The PDK used here is ASAP7 with modified .lib files: the timing, capacitance and power values were changed, while the .lef, .gds and wire RC files are unchanged. All results below are for the modified .lib, and differ from what the original PDK gives.

`config.mk`:
```
export PLATFORM = asap7
export DESIGN_NAME = fetch_stage
export DESIGN_NICKNAME = d
export VERILOG_FILES = /design/src/rtl/fetch_pkg.sv /design/src/rtl/if_id_reg.sv /design/src/rtl/fetch_stage.sv
export SDC_FILE = /design/constraint.sdc
export NUM_CORES = 1
export LEC_CHECK = 0
export BC_NLDM_LIB_FILES = /design/modified/asap7sc7p5t_AO_RVT_FF_nldm_211120.lib /design/modified/asap7sc7p5t_INVBUF_RVT_FF_nldm_220122.lib /design/modified/asap7sc7p5t_OA_RVT_FF_nldm_211120.lib /design/modified/asap7sc7p5t_SIMPLE_RVT_FF_nldm_211120.lib /design/modified/asap7sc7p5t_SEQ_RVT_FF_nldm_220123.lib
export BUFFER_PORTS_ARGS = -buffer_cell BUFx2_ASAP7_75t_R
export CAP_MARGIN = 30
export CORE_MARGIN = 1
export CORE_UTILIZATION = 51
export CORNER = BC
export CTS_CLUSTER_SIZE = 16
export DETAILED_ROUTE_END_ITERATION = 7
export GPL_ROUTABILITY_DRIVEN = 0
export GPL_TIMING_DRIVEN = 1
export PLACE_DENSITY = 0.85
export REMOVE_ABC_BUFFERS = 1
export SYNTH_ARGS = -nofsm -noshare
export SYNTH_HDL_FRONTEND = slang
export SYNTH_SLANG_ARGS = --single-unit
```
`constraint.sdc`:
```
# times in ps, capacitances in fF
create_clock -name clk -period 340 [get_ports clk]
set_input_delay 34 -clock clk [delete_from_list [all_inputs] [get_ports clk]]
set_output_delay 34 -clock clk [all_outputs]
set_load 1 [all_outputs]
```
`src/rtl/fetch_pkg.sv`:
```
`default_nettype none
// ============================================================================
//  Module      : fetch_pkg
//  Description : Shared types and constants for the instruction-fetch stage.
//  Revision    : 1.0 - initial release
// ============================================================================
package fetch_pkg;

    // Fetch sequencer states.
    typedef enum logic [1:0] {
        FETCH = 2'd0,
        WAIT  = 2'd1,
        HOLD  = 2'd2
    } fetch_state_t;

    // Instruction presented to decode when IF/ID carries no real instruction.
    localparam logic [31:0] NOP_INST_DEFAULT = 32'h0000_0000;

    // PC step between sequential instructions (PC is a word address).
    localparam logic [31:0] PC_INC = 32'd1;

endpackage : fetch_pkg
`default_nettype wire

```
`src/rtl/if_id_reg.sv`:
```
`default_nettype none
// ============================================================================
//  Module      : if_id_reg
//  Description : IF/ID pipeline register with flush, load, hold and NOP
//                insertion. Priority: flush > load > hold > bubble.
//  Revision    : 1.0 - initial release
// ============================================================================
module if_id_reg
    import fetch_pkg::*;
#(
    parameter logic [31:0] NOP_INST = NOP_INST_DEFAULT
) (
    input  logic        clk,
    input  logic        rst_n,
    input  logic        flush,
    input  logic        load,
    input  logic        hold,
    input  logic [31:0] load_inst,
    input  logic [31:0] load_pc,
    output logic [31:0] inst_ID,
    output logic [31:0] pc_ID,
    output logic [31:0] pc_plus1_ID,
    output logic        valid_ID
);

    // Update the decode-facing register; flush and bubble both insert a NOP
    // but leave the PC fields untouched.
    always_ff @(posedge clk or negedge rst_n) begin
        if (!rst_n) begin
            inst_ID     <= NOP_INST;
            pc_ID       <= 32'd0;
            pc_plus1_ID <= 32'd1;
            valid_ID    <= 1'b0;
        end else if (flush) begin
            inst_ID  <= NOP_INST;
            valid_ID <= 1'b0;
        end else if (load) begin
            inst_ID     <= load_inst;
            pc_ID       <= load_pc;
            pc_plus1_ID <= load_pc + PC_INC;
            valid_ID    <= 1'b1;
        end else if (!hold) begin
            inst_ID  <= NOP_INST;
            valid_ID <= 1'b0;
        end
    end

endmodule : if_id_reg
`default_nettype wire

```
`src/rtl/fetch_stage.sv`:
```
`default_nettype none
// ============================================================================
//  Module      : fetch_stage
//  Description : Instruction-fetch stage. Holds the fetch PC, issues one
//                outstanding word-addressed request to instruction memory and
//                feeds decode through the IF/ID register. Handles decode
//                stalls and decode/execute redirects.
//  Revision    : 1.0 - initial release
// ============================================================================
module fetch_stage
    import fetch_pkg::*;
#(
    parameter logic [31:0] RESET_PC = 32'h0000_0000,
    parameter logic [31:0] NOP_INST = NOP_INST_DEFAULT
) (
    input  logic        clk,
    input  logic        rst_n,
    input  logic        stall_id,
    input  logic        redirect_id,
    input  logic [31:0] target_id,
    input  logic        redirect_ex,
    input  logic [31:0] target_ex,
    output logic        imem_req,
    output logic [31:0] imem_addr,
    input  logic        imem_ready,
    input  logic        imem_rvalid,
    input  logic [31:0] imem_rdata,
    output logic [31:0] inst_ID,
    output logic [31:0] pc_ID,
    output logic [31:0] pc_plus1_ID,
    output logic        valid_ID
);

    fetch_state_t r_state;
    logic [31:0]  r_pc_f;
    logic [31:0]  r_req_pc;
    logic [31:0]  r_hold_inst;
    logic         r_discard;
    // Clears on reset and sets on the first clock after release, so the
    // request line stays low while rst_n is low without looking at rst_n
    // combinationally.
    logic         r_run;

    logic         w_redirect;
    logic [31:0]  w_target;
    logic         w_accept;
    logic         w_load;
    logic [31:0]  w_load_inst;

    // Execute-stage redirect is older in program order, so it wins.
    assign w_redirect = redirect_ex | redirect_id;
    assign w_target   = redirect_ex ? target_ex : target_id;

    assign imem_req  = r_run && (r_state == FETCH);
    assign imem_addr = r_pc_f;
    assign w_accept  = imem_req && imem_ready;

    // A fresh response goes straight to decode; a buffered one leaves HOLD.
    assign w_load = !w_redirect && !stall_id &&
                    (((r_state == WAIT) && imem_rvalid && !r_discard) ||
                     (r_state == HOLD));
    assign w_load_inst = (r_state == HOLD) ? r_hold_inst : imem_rdata;

    // Fetch sequencer: request, await response, park the word while decode
    // stalls; any redirect retargets the PC and squashes in-flight data.
    always_ff @(posedge clk or negedge rst_n) begin
        if (!rst_n) begin
            r_state     <= FETCH;
            r_pc_f      <= RESET_PC;
            r_req_pc    <= RESET_PC;
            r_hold_inst <= NOP_INST;
            r_discard   <= 1'b0;
            r_run       <= 1'b0;
        end else begin
            r_run <= 1'b1;
            case (r_state)
                FETCH: begin
                    if (w_accept) begin
                        r_req_pc  <= r_pc_f;
                        r_pc_f    <= r_pc_f + PC_INC;
                        r_discard <= w_redirect;
                        r_state   <= WAIT;
                    end
                end
                WAIT: begin
                    if (imem_rvalid) begin
                        r_discard <= 1'b0;
                        if (!r_discard && !w_redirect && stall_id) begin
                            r_hold_inst <= imem_rdata;
                            r_state     <= HOLD;
                        end else begin
                            r_state <= FETCH;
                        end
                    end else if (w_redirect) begin
                        r_discard <= 1'b1;
                    end
                end
                HOLD: begin
                    if (w_redirect || !stall_id) begin
                        r_state <= FETCH;
                    end
                end
                default: begin
                    r_state <= FETCH;
                end
            endcase
            // Redirect target overrides any sequential PC update above.
            if (w_redirect) begin
                r_pc_f <= w_target;
            end
        end
    end

    if_id_reg #(
        .NOP_INST (NOP_INST)
    ) u_if_id_reg (
        .clk         (clk),
        .rst_n       (rst_n),
        .flush       (w_redirect),
        .load        (w_load),
        .hold        (stall_id),
        .load_inst   (w_load_inst),
        .load_pc     (r_req_pc),
        .inst_ID     (inst_ID),
        .pc_ID       (pc_ID),
        .pc_plus1_ID (pc_plus1_ID),
        .valid_ID    (valid_ID)
    );

endmodule : fetch_stage
`default_nettype wire
```
`asap7_excerpts/config.mk`:
```
# Some lines of asap7/config.mk
# The design's config.mk overrides what is set with ?=.
export DONT_USE_CELLS          = *x1p*_ASAP7* *xp*_ASAP7*
export DONT_USE_CELLS          += SDF* ICG*
export MIN_ROUTING_LAYER       ?= M2
export MIN_CLK_ROUTING_LAYER   ?= M4
export MAX_ROUTING_LAYER       ?= M7
```
`asap7_excerpts/tech.lef`:
```
# Some lines of asap7/lef/asap7_tech_1x_201209.lef
LAYER M2
  TYPE ROUTING ;
  DIRECTION HORIZONTAL ;
  WIDTH 0.018 ;
  PITCH 0.045 0.036 ;
END M2
LAYER M3
  TYPE ROUTING ;
  DIRECTION VERTICAL ;
  PITCH 0.036 ;
  WIDTH 0.018 ;
END M3
LAYER M4
  TYPE ROUTING ;
  DIRECTION HORIZONTAL ;
  PITCH 0.048 ;
  WIDTH 0.024 ;
END M4
LAYER M5
  TYPE ROUTING ;
  DIRECTION VERTICAL ;
  PITCH 0.048 ;
  WIDTH 0.024 ;
END M5
LAYER M6
  TYPE ROUTING ;
  DIRECTION HORIZONTAL ;
  PITCH 0.064 ;
  WIDTH 0.032 ;
END M6
LAYER M7
  TYPE ROUTING ;
  DIRECTION VERTICAL ;
  PITCH 0.064 ;
  WIDTH 0.032 ;
  TYPE ROUTING ;
  DIRECTION VERTICAL ;
END M7
# Some lines of asap7/lef/asap7sc7p5t_28_R_1x_220121a.lef
SITE asap7sc7p5t
  CLASS CORE ;
  SIZE 0.054 BY 0.270 ;
END asap7sc7p5t
```
`asap7_excerpts/setRC.tcl`:
```
# Some lines of asap7/setRC.tcl
# kohm/um and fF/um, for estimates until the routed wires are extracted.
set_layer_rc -layer M2 -resistance 4.62311E-02 -capacitance 1.84542E-01
set_layer_rc -layer M3 -resistance 3.63251E-02 -capacitance 1.53955E-01
set_layer_rc -layer M4 -resistance 2.03083E-02 -capacitance 1.89434E-01
set_layer_rc -layer M5 -resistance 1.93005E-02 -capacitance 1.71593E-01
set_layer_rc -layer M6 -resistance 1.18619E-02 -capacitance 1.76146E-01
set_layer_rc -layer M7 -resistance 1.25311E-02 -capacitance 1.47030E-01
set_wire_rc -signal -resistance 3.23151E-02 -capacitance 1.73323E-01
set_wire_rc -clock -resistance 5.13971E-02 -capacitance 1.44549E-01
```
`asap7_excerpts/modified/cells.lib`:
```
/* modified .lib: these are not the original PDK's values */
/* Excerpt of the modified library that the flow read. Cells: for some kinds of gate, the type with
   the most total area after synthesis (run 1). Some cells of the worst setup path after synthesis
   (run 1) are included. Some of that path's arcs have their delay table, with only the index points
   near the path's slews and loads. The other tables are samples, cut to their first index points.
   All files have the units and conditions of the first. Other cells, attributes and tables are
   omitted. */
/* /design/modified/asap7sc7p5t_AO_RVT_FF_nldm_211120.lib (modified) */
library (asap7sc7p5t_AO_RVT_FF_nldm_211120) {
  delay_model : table_lookup;
  capacitive_load_unit (1,ff);
  leakage_power_unit : "1pW";
  time_unit : "1ps";
  voltage_unit : "1V";
  nom_voltage : 0.77;
  lu_table_template (delay_template_7x7_x1) {
    variable_1 : input_net_transition;
    variable_2 : total_output_net_capacitance;
  }
  cell (AO21x1_ASAP7_75t_R) {
    area : 0.08748;
    leakage_power () {
      value : 217.34;
    }
    pin (Y) {
      direction : output;
      function : "(A1 * A2) + (B)";
      max_capacitance : 46.08;
    }
    pin (A1) {
      direction : input;
      capacitance : 0.589008;
    }
    pin (A2) {
      direction : input;
      capacitance : 0.602464;
    }
    pin (B) {
      direction : input;
      capacitance : 0.60274;
    }
  }
  cell (AO21x2_ASAP7_75t_R) {
    area : 0.10206;
    pin (Y) {
      direction : output;
      function : "(A1 * A2) + (B)";
      max_capacitance : 92.16;
      timing () {
        related_pin : "A2";
        timing_sense : positive_unate;
        timing_type : combinational;
        cell_rise (delay_template_7x7_x1) {
          index_1 ("5, 10");
          index_2 ("1.44, 2.88");
          values ( \
            "22.6053, 26.4059", \
            "24.8636, 28.6041" \
          );
        }
      }
    }
    pin (A1) {
      direction : input;
      capacitance : 0.588653;
    }
    pin (A2) {
      direction : input;
      capacitance : 0.60378;
    }
    pin (B) {
      direction : input;
      capacitance : 0.60402;
    }
  }
}
/* /design/modified/asap7sc7p5t_INVBUF_RVT_FF_nldm_220122.lib (modified) */
library (asap7sc7p5t_INVBUF_RVT_FF_nldm_211120) {
  lu_table_template (delay_template_7x7_x1) {
    variable_1 : input_net_transition;
    variable_2 : total_output_net_capacitance;
  }
  cell (BUFx2_ASAP7_75t_R) {
    area : 0.0729;
    leakage_power () {
      value : 209.618;
    }
    pin (Y) {
      direction : output;
      function : "A";
      max_capacitance : 92.16;
    }
    pin (A) {
      direction : input;
      capacitance : 0.444322;
    }
  }
  cell (BUFx6f_ASAP7_75t_R) {
    area : 0.1458;
    pin (Y) {
      direction : output;
      function : "A";
      max_capacitance : 184.32;
      timing () {
        related_pin : "A";
        timing_sense : positive_unate;
        timing_type : combinational;
        cell_fall (delay_template_7x7_x1) {
          index_1 ("20, 40");
          index_2 ("2.88, 5.76, 11.52, 23.04");
          values ( \
            "30.7439, 33.8184, 38.8867, 47.955", \
            "38.9983, 42.2433, 47.5466, 56.8106" \
          );
        }
      }
    }
    pin (A) {
      direction : input;
      capacitance : 1.02653;
    }
  }
  cell (INVx1_ASAP7_75t_R) {
    area : 0.04374;
    leakage_power () {
      value : 41.7487;
    }
    pin (Y) {
      direction : output;
      function : "!A";
      max_capacitance : 46.08;
      timing () {
        related_pin : "A";
        timing_sense : negative_unate;
        timing_type : combinational;
        cell_rise (delay_template_7x7_x1) {
          index_1 ("5, 10");
          index_2 ("0.72, 1.44");
          values ( \
            "6.8984, 9.52142", \
            "8.86151, 11.755" \
          );
        }
      }
    }
    pin (A) {
      direction : input;
      capacitance : 0.690553;
    }
  }
}
/* /design/modified/asap7sc7p5t_OA_RVT_FF_nldm_211120.lib (modified) */
library (asap7sc7p5t_OA_RVT_FF_nldm_211120) {
  lu_table_template (delay_template_7x7_x1) {
    variable_1 : input_net_transition;
    variable_2 : total_output_net_capacitance;
  }
  power_lut_template (power_template_7x7_x1) {
    variable_1 : input_transition_time;
    variable_2 : total_output_net_capacitance;
  }
  cell (OA21x2_ASAP7_75t_R) {
    area : 0.10206;
    leakage_power () {
      value : 303.086;
    }
    pin (Y) {
      direction : output;
      function : "(A1 * B) + (A2 * B)";
      max_capacitance : 92.16;
      timing () {
        related_pin : "A1";
        timing_sense : positive_unate;
        timing_type : combinational;
        cell_rise (delay_template_7x7_x1) {
          index_1 ("5, 10");
          index_2 ("1.44, 2.88");
          values ( \
            "25.2482, 29.3333", \
            "27.6074, 31.6934" \
          );
        }
      }
      internal_power () {
        related_pin : "B";
        when : "(!A1 * A2)";
        rise_power (power_template_7x7_x1) {
          index_1 ("5, 10, 20");
          index_2 ("1.44, 2.88, 5.76");
          values ( \
            "0.192357, 0.201259, 0.211179", \
            "0.18713, 0.195441, 0.205888", \
            "0.182917, 0.188864, 0.192528" \
          );
        }
      }
    }
    pin (A1) {
      direction : input;
      capacitance : 0.531787;
    }
    pin (A2) {
      direction : input;
      capacitance : 0.557701;
    }
    pin (B) {
      direction : input;
      capacitance : 0.547236;
    }
  }
}
/* /design/modified/asap7sc7p5t_SIMPLE_RVT_FF_nldm_211120.lib (modified) */
library (asap7sc7p5t_SIMPLE_RVT_FF_nldm_250407) {
  lu_table_template (delay_template_7x7) {
    variable_1 : input_net_transition;
    variable_2 : total_output_net_capacitance;
  }
  power_lut_template (power_template_7x7) {
    variable_1 : input_transition_time;
    variable_2 : total_output_net_capacitance;
  }
  cell (AND2x2_ASAP7_75t_R) {
    area : 0.08748;
    cell_leakage_power : 173.64;
    leakage_power () {
      value : 173.64;
    }
    pin (Y) {
      direction : output;
      function : "(A * B)";
      max_capacitance : 92.16;
      timing () {
        related_pin : "A";
        timing_sense : positive_unate;
        timing_type : combinational;
        cell_rise (delay_template_7x7) {
          index_1 ("5, 10");
          index_2 ("1.44, 2.88, 5.76");
          values ( \
            "21.1101, 24.7248, 30.9601", \
            "22.5192, 26.1304, 32.3575" \
          );
        }
      }
    }
    pin (A) {
      direction : input;
      capacitance : 0.390214;
    }
    pin (B) {
      direction : input;
      capacitance : 0.398138;
    }
  }
  cell (NAND2x1_ASAP7_75t_R) {
    area : 0.08748;
    cell_leakage_power : 151.887;
    leakage_power () {
      value : 151.887;
    }
    pin (Y) {
      direction : output;
      function : "(!A) + (!B)";
      max_capacitance : 46.08;
      timing () {
        related_pin : "A";
        timing_sense : negative_unate;
        timing_type : combinational;
        cell_rise (delay_template_7x7) {
          index_1 ("5, 10, 20");
          index_2 ("0.72, 1.44");
          values ( \
            "8.84063, 11.1232", \
            "10.7091, 13.0053", \
            "14.0155, 16.7476" \
          );
        }
      }
      internal_power () {
        related_pin : "B";
        rise_power (power_template_7x7) {
          index_1 ("5, 10");
          index_2 ("0.72, 1.44, 2.88");
          values ( \
            "0.284891, 0.311478, 0.335805", \
            "0.259838, 0.282905, 0.309735" \
          );
        }
      }
    }
    pin (A) {
      direction : input;
      capacitance : 0.852394;
    }
    pin (B) {
      direction : input;
      capacitance : 0.853634;
    }
  }
  cell (NOR2x1_ASAP7_75t_R) {
    area : 0.08748;
    cell_leakage_power : 70.6443;
    leakage_power () {
      value : 70.6443;
    }
    pin (Y) {
      direction : output;
      function : "(!A * !B)";
      max_capacitance : 46.08;
      timing () {
        related_pin : "A";
        timing_sense : negative_unate;
        timing_type : combinational;
        cell_rise (delay_template_7x7) {
          index_1 ("5, 10, 20");
          index_2 ("0.72, 1.44");
          values ( \
            "9.06105, 11.5838", \
            "10.6886, 13.2919", \
            "12.7854, 15.8892" \
          );
        }
      }
    }
    pin (A) {
      direction : input;
      capacitance : 0.969602;
    }
    pin (B) {
      direction : input;
      capacitance : 0.982729;
    }
  }
  cell (OR3x1_ASAP7_75t_R) {
    area : 0.08748;
    cell_leakage_power : 102.657;
    leakage_power () {
      value : 102.657;
    }
    pin (Y) {
      direction : output;
      function : "(A) + (B) + (C)";
      max_capacitance : 46.08;
    }
    pin (A) {
      direction : input;
      capacitance : 0.483734;
    }
    pin (B) {
      direction : input;
      capacitance : 0.453758;
    }
    pin (C) {
      direction : input;
      capacitance : 0.478238;
    }
  }
  cell (OR4x1_ASAP7_75t_R) {
    area : 0.10206;
    pin (Y) {
      direction : output;
      function : "(A) + (B) + (C) + (D)";
      max_capacitance : 46.08;
      timing () {
        related_pin : "C";
        timing_sense : positive_unate;
        timing_type : combinational;
        cell_fall (delay_template_7x7) {
          index_1 ("10, 20");
          index_2 ("0.72, 1.44, 2.88");
          values ( \
            "41.188, 45.7499, 53.2383", \
            "43.9975, 48.5537, 56.0426" \
          );
        }
      }
    }
    pin (A) {
      direction : input;
      capacitance : 0.486128;
    }
    pin (B) {
      direction : input;
      capacitance : 0.454097;
    }
    pin (C) {
      direction : input;
      capacitance : 0.453127;
    }
    pin (D) {
      direction : input;
      capacitance : 0.466528;
    }
  }
  cell (TIEHIx1_ASAP7_75t_R) {
    area : 0.04374;
    cell_leakage_power : 2.31779;
    leakage_power () {
      value : 2.31779;
    }
    pin (H) {
      direction : output;
      function : "1";
    }
  }
  cell (XNOR2x2_ASAP7_75t_R) {
    area : 0.16038;
    cell_leakage_power : 233.091;
    leakage_power () {
      value : 233.091;
    }
    pin (Y) {
      direction : output;
      function : "(A * B) + (!A * !B)";
      max_capacitance : 92.16;
    }
    pin (A) {
      direction : input;
      capacitance : 0.909082;
    }
    pin (B) {
      direction : input;
      capacitance : 0.852046;
    }
  }
  cell (XOR2x2_ASAP7_75t_R) {
    area : 0.16038;
    pin (Y) {
      direction : output;
      function : "(A * !B) + (!A * B)";
      max_capacitance : 92.16;
      timing () {
        related_pin : "B";
        timing_sense : non_unate;
        timing_type : combinational;
        cell_rise (delay_template_7x7) {
          index_1 ("10, 20, 40");
          index_2 ("1.44, 2.88, 5.76");
          values ( \
            "29.9627, 33.061, 38.3345", \
            "33.4557, 36.5513, 41.8276", \
            "38.6817, 41.7635, 47.0329" \
          );
        }
      }
    }
    pin (A) {
      direction : input;
      capacitance : 0.836494;
    }
    pin (B) {
      direction : input;
      capacitance : 0.908662;
    }
  }
}
/* /design/modified/asap7sc7p5t_SEQ_RVT_FF_nldm_220123.lib (modified) */
library (asap7sc7p5t_SEQ_RVT_FF_nldm_220123) {
  lu_table_template (delay_template_7x7) {
    variable_1 : input_net_transition;
    variable_2 : total_output_net_capacitance;
  }
  power_lut_template (passive_power_template_7x1) {
    variable_1 : input_transition_time;
  }
  cell (DFFASRHQNx1_ASAP7_75t_R) {
    area : 0.37908;
    leakage_power () {
      value : 427.103;
    }
    pin (QN) {
      direction : output;
      function : "IQN";
      max_capacitance : 46.08;
      timing () {
        related_pin : "CLK";
        timing_sense : non_unate;
        timing_type : rising_edge;
        cell_fall (delay_template_7x7) {
          index_1 ("5, 10");
          index_2 ("0.72, 1.44, 2.88");
          values ( \
            "58.0706, 64.3007, 74.343", \
            "60.5068, 66.7449, 76.7883" \
          );
        }
      }
    }
    pin (CLK) {
      direction : input;
      capacitance : 0.352206;
      internal_power () {
        when : "(!D * !RESETN * !SETN * !QN)";
        rise_power (passive_power_template_7x1) {
          index_1 ("5, 10");
          values ( \
            "0.451575, 0.445041" \
          );
        }
      }
    }
    pin (D) {
      direction : input;
      capacitance : 0.4364;
    }
    pin (RESETN) {
      direction : input;
      capacitance : 0.562036;
    }
    pin (SETN) {
      direction : input;
      capacitance : 0.815122;
    }
    ff (IQN,IQNN) {
      clear : "!SETN";
      clocked_on : "CLK";
      next_state : "!D";
      preset : "!RESETN";
    }
  }
}
```
The following results are with the modified .lib, not the original.
# [Yosys cells after proc, flatten, opt, wreduce, memory -nomap -nowiden]
# Cells that the tools add are included.
[word_totals] romBits=0 latch_bits=0 mem_bits_rw=0 input_bits=103 ff_bits=197 wordCells=64 n_memories=0
[classes] mul=0 bitwise_logic=2 div_mod_pow=0 n_reduce_logical=23 order_cmp=0 muxes=20 add_sub_neg=2 n_eq_ne=7 shifts=0
[ops] op="2-to-1 mux 32 bit" count=8
[ops] op="adder 32 x 1 -> 32 bit (second input constant)" count=2
[ops] op="AND reduction 3 bit" count=3
[ops] op="logical AND 1 bit" count=8
[ops] op="2-to-1 mux 2 bit" count=4
[ops] op="2-to-1 mux 1 bit" count=6
[ops] op="case mux 2 bit (3 select lines)" count=1
[ops] op="AND reduction 2 bit" count=3
[ops] op="nonzero test 2 bit" count=3
[ops] op="!= test 2 bit (second input constant)" count=2
[ops] op="logical NOT 1 bit" count=3
[ops] op="!= test 3 x 1 -> 1 bit (second input constant)" count=1
[ops] op="!= test 3 bit (second input constant)" count=1
[ops] op="equality test 2 x 1 -> 1 bit (second input constant)" count=1
[ops] op="equality test 2 bit (second input constant)" count=1
[ops] op="logical NOT 2 bit" count=1
[ops] op="logical OR 1 bit" count=2
[ops] op="!= test 2 x 1 -> 1 bit (second input constant)" count=1
[ops] op="case mux 1 bit (2 select lines)" count=1
[ops] op="inverter 1 bit" count=1
[ops] op="OR 1 bit" count=1

# [Logic depth before layout (Yosys ltp)]
# Gate-level depths: netlist (run 1).
[depth] ltp_word=7 ltp_mapped=9 ltp_nobuf=5

# [Cells and area by module]
# Synthesis (run 1) repeated with hierarchy kept, for this count alone.
[unflattened] hier_cells=1133 area_unflattened_um2=158.776
[by_module_without_submodules] module="fetch_stage" instances=1 seq_area_each_um2=37.908 area_each_um2=86.445 cells_each=647
[by_module_without_submodules] module="if_id_reg" instances=1 seq_area_each_um2=36.771 area_each_um2=72.331 cells_each=486

# [Worst setup path after synthesis (run 1)]
# Ideal clock, no wire load.
[synth_path] path_type="register to register" startpoint="register r_req_pc[1]" endpoint="register u_if_id_reg.pc_plus1_ID[21]" path_stages_with_launch=9 slack_ps=-50.7 setup_ps=23.8 arrival_ps=366.9 period_less_slack_ps=390.7 required_ps=316.2 cell_sequence="DFFASRHQNx1 BUFx6f OR5x1 BUFx6f OR4x2 BUFx6f OR4x1 XOR2x2 AO21x2"
[synth_via] elab_chain_len=1
[synth_rtl] element="start: declaration" line_no="fetch_stage.sv:36" source="logic [31:0] r_req_pc;"
[synth_rtl] element="start signal: assignment" line_no="fetch_stage.sv:79" source="r_req_pc <= r_pc_f;"
[synth_rtl] element="adder 32 x 1 -> 32 bit" line_no="if_id_reg.sv:40" source="pc_plus1_ID <= load_pc + PC_INC;"
[synth_rtl] element="end signal: assignment" line_no="if_id_reg.sv:40"
[synth_rtl] element="end: declaration" line_no="if_id_reg.sv:22" source="output logic [31:0] pc_plus1_ID,"
# No other way between the ends.
# A chain may end at the register's enable or synchronous reset.

# [Worst setup path after layout (run 1)]
[layout_path] startpoint="register r_req_pc[0]" endpoint="register u_if_id_reg.pc_plus1_ID[17]"
# The elaborated chain is that of the path after synthesis.

# [Use of the excerpt's cells after synthesis (run 1)]
[synth_cell_usage] cell="DFFASRHQNx1" count=197 total_area_um2=74.679
[synth_cell_usage] cell="NAND2x1" count=109 total_area_um2=9.535
[synth_cell_usage] cell="OA21x2" count=75 total_area_um2=7.654
[synth_cell_usage] cell="AO21x1" count=77 total_area_um2=6.736
[synth_cell_usage] cell="INVx1" count=139 total_area_um2=6.080
[synth_cell_usage] cell="BUFx2" count=70 total_area_um2=5.103
[synth_cell_usage] cell="NOR2x1" count=44 total_area_um2=3.849
[synth_cell_usage] cell="AND2x2" count=33 total_area_um2=2.887
[synth_cell_usage] cell="OR3x1" count=29 total_area_um2=2.537
[synth_cell_usage] cell="OR4x1" count=24 total_area_um2=2.449
[synth_cell_usage] cell="XNOR2x2" count=15 total_area_um2=2.406
[synth_cell_usage] cell="XOR2x2" count=11 total_area_um2=1.764
[synth_cell_usage] cell="BUFx6f" count=8 total_area_um2=1.166
[synth_cell_usage] cell="AO21x2" count=2 total_area_um2=0.204
[synth_cell_usage] cell="TIEHIx1" count=1 total_area_um2=0.044
[synth_cell_usage] cell="types not in the excerpt (25)" count=205 total_area_um2=24.830
[synth_cell_usage] cell="total" count=1039 total_area_um2=151.924

# [Slew, load and delay along the worst setup path after synthesis (run 1)]
# Ideal clock, no wire load.
[synth_launch] path_type="register to register" launch_clock_arrival_ps=0.0
[synth_path_arcs] cell="DFFASRHQNx1" pins="CLK->QN" edge_in_out="rise->fall" input_slew_ps=0.0 load_cap_fF=1.02 arc_delay_ps=58.3
[synth_path_arcs] cell="BUFx6f" pins="A->Y" edge_in_out="fall->fall" input_slew_ps=26.0 load_cap_fF=4.80 arc_delay_ps=35.3
[synth_path_arcs] cell="OR5x1" pins="B->Y" edge_in_out="fall->fall" input_slew_ps=15.2 load_cap_fF=1.02 arc_delay_ps=49.3
[synth_path_arcs] cell="BUFx6f" pins="A->Y" edge_in_out="fall->fall" input_slew_ps=21.6 load_cap_fF=4.10 arc_delay_ps=32.7
[synth_path_arcs] cell="OR4x2" pins="C->Y" edge_in_out="fall->fall" input_slew_ps=13.7 load_cap_fF=2.86 arc_delay_ps=57.1
[synth_path_arcs] cell="BUFx6f" pins="A->Y" edge_in_out="fall->fall" input_slew_ps=26.1 load_cap_fF=6.51 arc_delay_ps=37.0
[synth_path_arcs] cell="OR4x1" pins="C->Y" edge_in_out="fall->fall" input_slew_ps=17.8 load_cap_fF=0.90 arc_delay_ps=44.5
[synth_path_arcs] cell="XOR2x2" pins="B->Y" edge_in_out="fall->rise" input_slew_ps=18.5 load_cap_fF=0.60 arc_delay_ps=31.1
[synth_path_arcs] cell="AO21x2" pins="A2->Y" edge_in_out="rise->rise" input_slew_ps=8.4 load_cap_fF=0.44 arc_delay_ps=21.5
[synth_path_end] arrival_ps=366.9 required_ps=316.2 slack_ps=-50.7

The following results are with the modified .lib, not the original.
==> metrics, run 1 <==
Int Pwr=roughly 2800 uW; Post-route DRC=0; M2 Usage GRT=between 20% and 30%; drt total wl=approximately 4300 um; Reg clk slew, reported paths=roughly 25 ps; final non-filler cell total=between 1,500 and 2,000; core area=~290 um^2; critical path class=flip-flop to flip-flop; required time of the critical path=434 ps; YS warnings=1; IO Pins=between 200 and 250; Place WS=-15.4 ps; wire per inst=approximately 2.3 um; register share of total power=a little over two fifths; clock share of power=24.6%; CTS Buf Count=17; Root Driver=BUFx4; IO Port Bufs=between 200 and 250; peak supply drop=7.79 mV; sw frac=22.5%; Slew @ Worst Pin=between 100 and 150 ps; Post-layout nets=approximately 1,900; Slew Limit Fails=0; post-synthesis area per instance=about 0.15 um^2; first-pass GRT wire length=6400 um; CP Max Fanout=6; Tmin final=approximately 360 ps; Synth Instances=~1,000; clk sinks=~200; final-report setup violation count=26; HP Class=input port to asynchronous set/reset pin; Cell variety after synth=40; post-route ant nets=0; placed instance area=~180 um^2; busiest grt layer=M3; sw power=811 uW; critical path data arrival time=459 ps; Vias/cell=slightly above 7; Max Clk Rate=2740 MHz; via count=between 10,000 and 15,000; Pwr Density=17,100 mW/mm^2; Max clock buf depth=2; count of max-cap constraint violations=0; TritonCTS clock tree=built; gr usage total=roughly 14%; Placed Instances=~1,600; Row Count=63; Yosys reg bits=197; crit end category=flip-flop; final hold viol count=0; grt ovf=0; failing checks=negative setup slack; Die ar.=roughly 370 um^2; post-synthesis sequential area ratio=approximately 49%; die height=between 15 and 20 um; Diodes inserted=0; setup ws final=-24.6 ps; HPWL after DPL=between 2000 and 3000 um; clock skew=9.18 ps; # H-tree levels=4; fraction of layout cells with a size suffix above 1=a little under half; worst rel slew slack=between 50% and 60%; via count of the first global-routing pass=between 10,000 and 15,000; grt M4 use=under 10%; DRT iter0 DRCs=353; Syn-to-layout area delta=38.7%; Initial Util=~52%; Worst-Skew Late Latency=between 100 and 150 ps; element type at the critical path start=flip-flop; width of the die=19.3 um; Logic pwr share=roughly a third; Pleak=about 0.25 uW; DRT Pass-1 Iters=4; cell area after layout=roughly 210 um^2; largest net degree at the start of global routing=63; Tcrit/Tclk final=107%; RSZ-0062 raised after global routing=true; final core utilization=a little under three quarters; mapped cell area=152 um^2; M3 Use GR=29.8%; status=finished, violations left
[kinds of logic (layout without fill, tap and decap cells)]
group	Yosys count	count (layout)	share of synthesized area, %
simple gates	295	295	17.7
compound gates	297	299	21.8
flops	197	197	49.2
buf+inv	223	755	8.51
xor+xnor	26	26	2.74
other cells	1	198	0.0288
[power by group through the flow]
stage               Combinational, uW  Clock [uW]  Sequential (uW)
global placement                 1020           0             1580
floorplan                         585           0             1600
CTS                              1130         888             1550
global route                     1200         914             1570
finish                           1160         888             1560
detailed placement               1030           0             1590
[path summary, 6_finish.rpt]
path / from / endpoint / slack [ps] / cells after the start
max reg2reg: r_req_pc[0]$_DFFE_PN0P_ / u_if_id_reg.pc_plus1_ID[17]$_DFFE_PN0P_ / -25 / 6
min in group clk: imem_rdata[7] / u_if_id_reg.inst_ID[7]$_DFFE_PN0P_ / 5 / 6
max in group asynchronous: rst_n / u_if_id_reg.pc_plus1_ID[0]$_DFFE_PN1P_ / 266 / 4
max: r_req_pc[0]$_DFFE_PN0P_ / u_if_id_reg.pc_plus1_ID[17]$_DFFE_PN0P_ / -25 / 6
min reg2reg: u_if_id_reg.pc_plus1_ID[0]$_DFFE_PN1P_ / u_if_id_reg.pc_plus1_ID[0]$_DFFE_PN1P_ / 62 / 1
min: rst_n / u_if_id_reg.pc_ID[0]$_DFFE_PN0P_ / 4 / 4
[worst max-delay path: stages, from the launching register on]
cell and delay (ps):
DFFASRHQNx1 73, OR5x1 70, OR4x2 68, BUFx6f 37
OR4x1 41, XOR2x2 30, AO21x2 22
[stage by stage]
step	setup TNS [ps]	total power [uW]	hold slack [ps]
floorplan	-23798	2190	-7.01
global placement	-43.9	2600	57.6
detailed placement	-124	2620	59.2
CTS	-166	3570	0.156
global route	-378	3680	0.192
finish	-266	3610	3.86
[state kept, by name (all words and copies together), names as in the netlist]
signal                   flops
r_hold_inst                 32
r_state                      2
r_discard                    1
u_if_id_reg.inst_ID         32
r_req_pc                    32
imem_addr                   32
u_if_id_reg.pc_plus1_ID     32
r_run                        1
u_if_id_reg.pc_ID           32
u_if_id_reg.valid_ID         1
[Yosys cell counts]
cell / count / share of area (%)
DFFASRHQNx1: 197 / 49
INVx1: 139 / 4.0
NAND2x1: 109 / 6.3
AO21x1: 77 / 4.4
OA21x2: 75 / 5.0
BUFx2: 70 / 3.4
OAI21x1: 58 / 4.5
NOR2x1: 44 / 2.5
AO32x1: 36 / 2.8
AND2x2: 33 / 1.9
OR3x1: 29 / 1.7
OR4x1: 24 / 1.6
OR2x2: 18 / 1.0
XNOR2x2: 15 / 1.6
AND3x1: 14 / 0.81
OR5x1: 12 / 0.92
XOR2x2: 11 / 1.2
OA211x2: 9 / 0.69
BUFx6f: 8 / 0.77
AO31x2: 6 / 0.92
OA222x2: 6 / 0.69
OA22x2: 6 / 0.58
AO22x1: 5 / 0.43
AOI211x1: 4 / 0.46
AOI21x1: 4 / 0.31
AOI22x1: 4 / 0.38
BUFx3: 4 / 0.23
OR3x4: 3 / 0.26
OR4x2: 3 / 0.23
AND4x1: 2 / 0.13
AO21x2: 2 / 0.13
AO221x1: 2 / 0.19
BUFx4f: 2 / 0.15
NOR3x1: 2 / 0.21
AND5x1: 1 / 0.077
AO222x2: 1 / 0.12
AOI221x1: 1 / 0.13
OAI22x1: 1 / 0.096
OR3x2: 1 / 0.067
TIEHIx1: 1 / 0.029
[layer usage]
| layer | vias to the layer above | wire length, um | part of all wire [%] |
|---|---|---|---|
| M3 | 1355 | 2220 | 52 |
| M2 | 7125 | 1200 | 28 |
| M1 | 4725 | - | - |
| M4 | 276 | 603 | 14 |
| M5 | 4 | 267 | 6.2 |
| M6 | 2 | 4 | 0.093 |
| M7 | - | 2 | 0.046 |
[cell usage in the layout (no fill, tap or decap), types with 26 or more instances in the layout]
cell type and instances:
NAND2x1 108, AO21x1 77, AND2x2 33, INVx1 138
BUFx2 466, BUFx3 87, DFFASRHQNx1 197, TIEHIx1 198
AO32x1 36, OR3x1 26, NOR2x1 41, OAI21x1 58
OA21x2 77
[final cells by class]
| class | count | area [um^2] |
|---|---|---|
| Clock buffer | 23 | 4.90 |
| Clock inverter | 7 | 0.496 |
| Fill cell | 1212 | 82.3 |
| Inverter | 139 | 6.09 |
| Multi-Input combinational cell | 620 | 65.1 |
| Sequential cell | 197 | 74.7 |
| Tap cell | 126 | 3.67 |
| Tie cell | 198 | 8.66 |
| Timing Repair Buffer | 586 | 47.1 |
[what timing repair did]
item                                   CTS  global route
cloned                                   1             6
setup buffers                            6             7
setup endpoints to repair               23           127
endpoints found under the hold margin  161             2
hold buffers                           233             2
pin swaps                               18            17
No activity file was read; power rests on OpenSTA's default activity.
==> run 2: changes to the inputs <==
- CORE_UTILIZATION: 51 -> 30
- PLACE_DENSITY: 0.85 -> 0.58
The following results are with the modified .lib, not the original.
==> run 2 against run 1 <==
Against the previous run: via count shrank 5.8%; largest cell class unchanged; wire length grew 0.28%; first-iteration DRC count is the same; sequential power is essentially flat; critical endpoint is now u_if_id_reg.pc_plus1_ID[21]$_DFFE_PN0P_; the run still ends with negative setup slack unresolved; register-to-register slack gained 9 ps.
==> metrics, run 2 (synthesis results as in run 1) <==
status=finished, violations left; failing checks=negative setup slack; Vias/cell=6.60 (-7.3%); HPWL after DPL=3150 um (+12%); CP Max Fanout=6 (unchanged); Tmin final=355 ps (-9.28 ps); M4 WL=386 um (-36%); Slew @ Worst Pin=228 ps (+98.5 ps); via count=12,700 (-5.8%); CTS Buf Count=17 (unchanged); Reg clk slew, reported paths=20 ps (-6 ps); peak supply drop=7.10 mV (-8.9%); final non-filler cell total=1,926 (+1.6%); placed instance area=186 um^2 (+1.0%); final hold viol count=0 (unchanged); Crit-path slowest cell=DFFASRHQNx1; Syn-to-layout area delta=39.8%; max layer used=M5; clk sinks=197 (unchanged); Die ar.=600 um^2 (+62%); drt total wl=4320 um (+0.28%); RSZ-0062 raised after global routing=true; # H-tree levels=4 (unchanged); Max clock buf depth=2 (unchanged); required time of the critical path=426 ps (-8 ps); TritonCTS clock tree=built; worst rel slew slack=28.8% (-31 points); count of max-cap constraint violations=0 (unchanged); IO Port Bufs=232 (unchanged); final-report setup violation count=13 (-50%); Worst-Skew Late Latency=111 ps (-7 ps); fraction of layout cells with a size suffix above 1=45.9% (-0.48 points); M2 WL=1620 um (+35%); element type at the critical path start=flip-flop; die height=24.5 um (+27%); clock skew=7.56 ps (-1.62 ps); Row Count=83 (+32%); final core utilization=42.2% (-30 points); post-route ant nets=0 (unchanged); wire per inst=2.24 um (-1.3%); Diodes inserted=0 (unchanged); via count of the first global-routing pass=11,800 (-7.0%); critical path data arrival time=442 ps (-17 ps); DRT Pass-1 Iters=4 (unchanged); Pleak=0.250 uW (+0.51%); core area=503 um^2 (+72%); gr usage total=8.80% (-4.9 points); Initial Util=30.2% (-22 points); sequential standard cell area=74.7 um^2 (unchanged); Max Clk Rate=2810 MHz (+2.6%); most common cell after layout, fill and taps aside=BUFx2; Root Driver=BUFx8; HP Class=input port to asynchronous set/reset pin; fill cell count=2,439 (+100%); grt ovf=0 (unchanged); Pwr Density=19,200 mW/mm^2 (+12%); Tcrit/Tclk final=105% (-2.7 points); M3 routed WL=2130 um (-4.1%); critical path class=flip-flop to flip-flop; Multi-input gate area=64.7 um^2 (-0.52%); crit-path cells=OR5x1, OR4x2, BUFx6f, OR4x1, XOR2x2, AO21x2; Post-route DRC=0 (unchanged); first-pass GRT wire length=6440 um (+0.69%); most frequent cells in the layout=BUFx2 (455), TIEHIx1 (198), DFFASRHQNx1 (197), INVx1 (138), NAND2x1 (107); DRT iter0 DRCs=353 (unchanged); Slew Limit Fails=0 (unchanged); IO Pins=233 (unchanged); cell area after layout=212 um^2 (+0.82%); width of the die=24.5 um (+27%); largest net degree at the start of global routing=46 (-27%); crit-path max cell delay=68 ps (-5 ps); delay-heaviest family, CP=simple AND/OR/NAND/NOR gates; WP buf/inv=1 (unchanged); crit end category=flip-flop; Placed Instances=1,662 (+3.1%); Post-layout nets=1,850 (-0.64%); setup ws final=-15.4 ps (+9.28 ps)
run 2: changes by cell type in the layout (fill, tap and decap cells not counted), sizes merged:
cell / before / now
OA21: 77 / 75
INV: 146 / 143
BUF: 609 / 603
OR3: 33 / 34
run 2: what timing repair did:
item,4_1_cts,5_1_grt
hold buffers,218,2
pin swaps,15,22
setup endpoints to repair,22,73
resized for setup,2,12
setup buffers,2,8
hold endpoints to repair,223,2
gates cloned,1,1
run 2: path summary, 6_finish.rpt:
kind,depth (start not counted),end,slack [ps],from
min,4,u_if_id_reg.pc_plus1_ID[14]$_DFFE_PN0P_,6,rst_n
max reg2reg,6,u_if_id_reg.pc_plus1_ID[21]$_DFFE_PN0P_,-15,r_req_pc[3]$_DFFE_PN0P_
max in group asynchronous,4,u_if_id_reg.pc_plus1_ID[0]$_DFFE_PN1P_,174,rst_n
max,6,u_if_id_reg.pc_plus1_ID[21]$_DFFE_PN0P_,-15,r_req_pc[3]$_DFFE_PN0P_
min in group clk,5,imem_addr[17]$_DFFE_PN0P_,7,target_ex[17]
min reg2reg,1,u_if_id_reg.pc_plus1_ID[0]$_DFFE_PN1P_,62,u_if_id_reg.pc_plus1_ID[0]$_DFFE_PN1P_
run 2: where the power goes:
group | internal (uW) | switching [uW] | leakage [uW]
logic | 751 | 418 | 0.179
clock network | 1070 | 291 | 0.0202
registers | 1430 | 119 | 0.0507
total | 3250 | 829 | 0.250
run 2: layer usage:
layer,GRT usage [%],vias to the layer above
M7,0,-
M6,0,0
M5,2.44,0
M4,3.42,177
M3,17.8,736
M2,19.4,7088
M1,-,4701
run 2: final cells by class:
| class | instances | share of cell area [%] |
|---|---|---|
| Clock buffer | 28 | 3.88 |
| Timing Repair Buffer | 575 | 21.1 |
| Sequential cell | 197 | 35.2 |
| Inverter | 139 | 2.87 |
| Clock inverter | 4 | 0.124 |
| Tap cell | 166 | 2.28 |
| Tie cell | 198 | 4.08 |
| Multi-Input combinational cell | 619 | 30.5 |
run 2: metrics by stage:
step	TNS (ps)	setup slack, ps	power (uW)	hold WS [ps]
2_1_floorplan	-23798	-223	2190	-7.01
3_3_place_gp	-55.1	-14.4	2630	38.6
3_5_place_dp	-60.6	-14.3	2640	38.1
4_1_cts	-138	-17.2	4090	0.503
5_1_grt	-229	-22.3	4190	0.430
6_report	-102	-15.4	4080	5.63
run 2: worst reg2reg max path: cells and delay by family, from the launching register on:
| family | cells | stage delay [ps] |
|---|---|---|
| simple gates | 3 | 174 |
| flops | 1 | 68 |
| buf+inv | 1 | 38 |
| xor+xnor | 1 | 30 |
| compound gates | 1 | 22 |
==> run 3: changes to the inputs <==
- RECOVER_POWER: unset -> 25
The following results are with the modified .lib, not the original.
==> run 3 against run 2 <==
Against the previous run: the flow still finishes with violations (negative setup slack); cell count did not move; critical path depth did not move; hold slack improved by 0.91 ps; clock power barely moved; core utilization fell by 0.061 points; wire length barely moved; design area fell by 0.14%; worst setup slack got worse by 0.59 ps; via count barely moved; sequential share of layout area rose by 0.051 points; critical path type unchanged.
==> metrics, run 3 (synthesis results as in run 1) <==
crit-path max cell delay=68 ps (about the same); clk sinks=197 (unchanged); CTS Buf Count=17 (unchanged); IO Pins=233 (unchanged); DRT Pass-1 Iters=4 (unchanged); final core utilization=42.1% (-0.061 points); reg2reg start=r_req_pc[3]$_DFFE_PN0P_; Initial Util=30.2% (unchanged); crit end category=flip-flop; width of the die=24.5 um (unchanged); final-report setup violation count=12 (-1); HP Class=input port to flip-flop; DRT iter0 DRCs=338 (-4.2%); Crit-path slowest cell=DFFASRHQNx1; Vias/cell=6.59 (about the same); Root Driver=BUFx8; Reg clk slew, reported paths=20 ps (about the same); Die ar.=600 um^2 (unchanged); # H-tree levels=4 (unchanged); Slew @ Worst Pin=224 ps (-4.22 ps); Min-Delay Endpoint=imem_addr[29]$_DFFE_PN0P_; R2R Path End=u_if_id_reg.pc_plus1_ID[21]$_DFFE_PN0P_; worst hold slack=6.54 ps (+0.910 ps); Hold Path Stages=5; Place WS=-14.3 ps (unchanged); Critical Path Stages=6 (unchanged); HP Start=target_id[29]; M2 WL=1620 um (about the same); Slew Limit Fails=0 (unchanged); Tot Pwr=4080 uW (about the same); failing checks=negative setup slack; HPWL after DPL=3150 um (unchanged); CP Max Fanout=6 (unchanged); worst rel slew slack=30.1% (+1.3 points); placed instance area=186 um^2 (unchanged); WP buf/inv=1 (unchanged); critical path data arrival time=442 ps (about the same); peak supply drop=7.10 mV (about the same); most frequent cells in the layout=BUFx2 (460), TIEHIx1 (198), DFFASRHQNx1 (197), INVx1 (138), NAND2x1 (107); Syn-to-layout area delta=39.6%; clock skew=7.71 ps (+0.147 ps); Max clock buf depth=2 (unchanged); required time of the critical path=426 ps (about the same); Post-route DRC=0 (unchanged); largest net degree at the start of global routing=46 (unchanged); crit-path cells=OR5x1, OR4x2, BUFx6f, OR4x1, XOR2x2, AO21x2; final hold viol count=0 (unchanged); grt ovf=0 (unchanged); Tmin final=356 ps (+0.593 ps); TritonCTS clock tree=built; element type at the critical path start=flip-flop; M3 routed WL=2130 um (about the same); setup ws final=-16.0 ps (-0.593 ps); most common cell after layout, fill and taps aside=BUFx2; via count=12,700 (-0.039%); Tcrit/Tclk final=105% (+0.17 points); core area=503 um^2 (unchanged); Post-layout nets=1,850 (unchanged); status=finished, violations left; M4 WL=386 um (unchanged); Diodes inserted=0 (unchanged); drt total wl=4320 um (about the same); count of max-cap constraint violations=0 (unchanged); Row Count=83 (unchanged); fraction of layout cells with a size suffix above 1=45.9% (unchanged); FF-to-FF path depth=6 (unchanged); cell area after layout=212 um^2 (-0.14%); delay-heaviest family, CP=simple AND/OR/NAND/NOR gates; gr usage total=8.80% (unchanged); RSZ-0062 raised after global routing=true; Pwr Density=19,200 mW/mm^2 (+0.14%); via count of the first global-routing pass=11,800 (unchanged); setup slack, reg-to-reg=-16 ps (about the same); critical path class=flip-flop to flip-flop; wire per inst=2.24 um (about the same); first-pass GRT wire length=6440 um (unchanged); post-route ant nets=0 (unchanged); Crit. Startpoint=r_req_pc[3]$_DFFE_PN0P_; Max Clk Rate=2810 MHz (-0.17%); IO Port Bufs=232 (unchanged); Pleak=0.249 uW (-0.36%); Worst-Skew Late Latency=111 ps (about the same); die height=24.5 um (unchanged)
## run 3: worst max path at each step
stage                                              endpoint  slack [ps]
floorplan                         imem_addr[28]$_DFFE_PN0P_        -223
global placement    u_if_id_reg.pc_plus1_ID[17]$_DFFE_PN0P_         -14
detailed placement  u_if_id_reg.pc_plus1_ID[21]$_DFFE_PN0P_         -14
CTS                 u_if_id_reg.pc_plus1_ID[21]$_DFFE_PN0P_         -17
global route        u_if_id_reg.pc_plus1_ID[21]$_DFFE_PN0P_         -22
finish              u_if_id_reg.pc_plus1_ID[21]$_DFFE_PN0P_         -16
## run 3: layer usage
layer  vias up  global-route usage, %
M5           2                   2.44
M3         733                   17.8
M4         175                   3.42
M7           -                      0
M6           0                      0
M1        4701                      -
M2        7086                   19.4
## run 3: final cells by class
class                   count  area (um^2)
tie cells                 198         8.66
fillers                  2444          291
clock inverters             4        0.262
clock buffers              28         8.25
inverters                 139         6.09
well taps                 166         4.84
repair buffers            575         44.6
multi-input cells         619         64.7
flip-flops and latches    197         74.7
## run 3: worst register-to-register path: stages (launching register included)
cell and delay, ps:
DFFASRHQNx1 68, OR5x1 68, OR4x2 66, BUFx6f 38, OR4x1 41, XOR2x2 30, AO21x2 22
## run 3: timing repair
action,in CTS,in global routing
endpoints found under the setup margin,22,73
resized for setup,2,12
hold buffers,218,2
setup buffers,2,8
endpoints found under the hold margin,223,2
pin swaps,15,22
cloned,1,1
## run 3: metrics by stage
stage               instances  TNS, ps
floorplan                1152   -23798
global placement         1662    -55.1
detailed placement       1662    -60.6
CTS                      1915     -138
global route             1926     -229
finish                   1926     -103
## run 3: power breakdown
part	switching [uW]	internal, uW	total [uW]
clock	291	1070	1360
combinational	418	748	1170
sequential	119	1430	1550
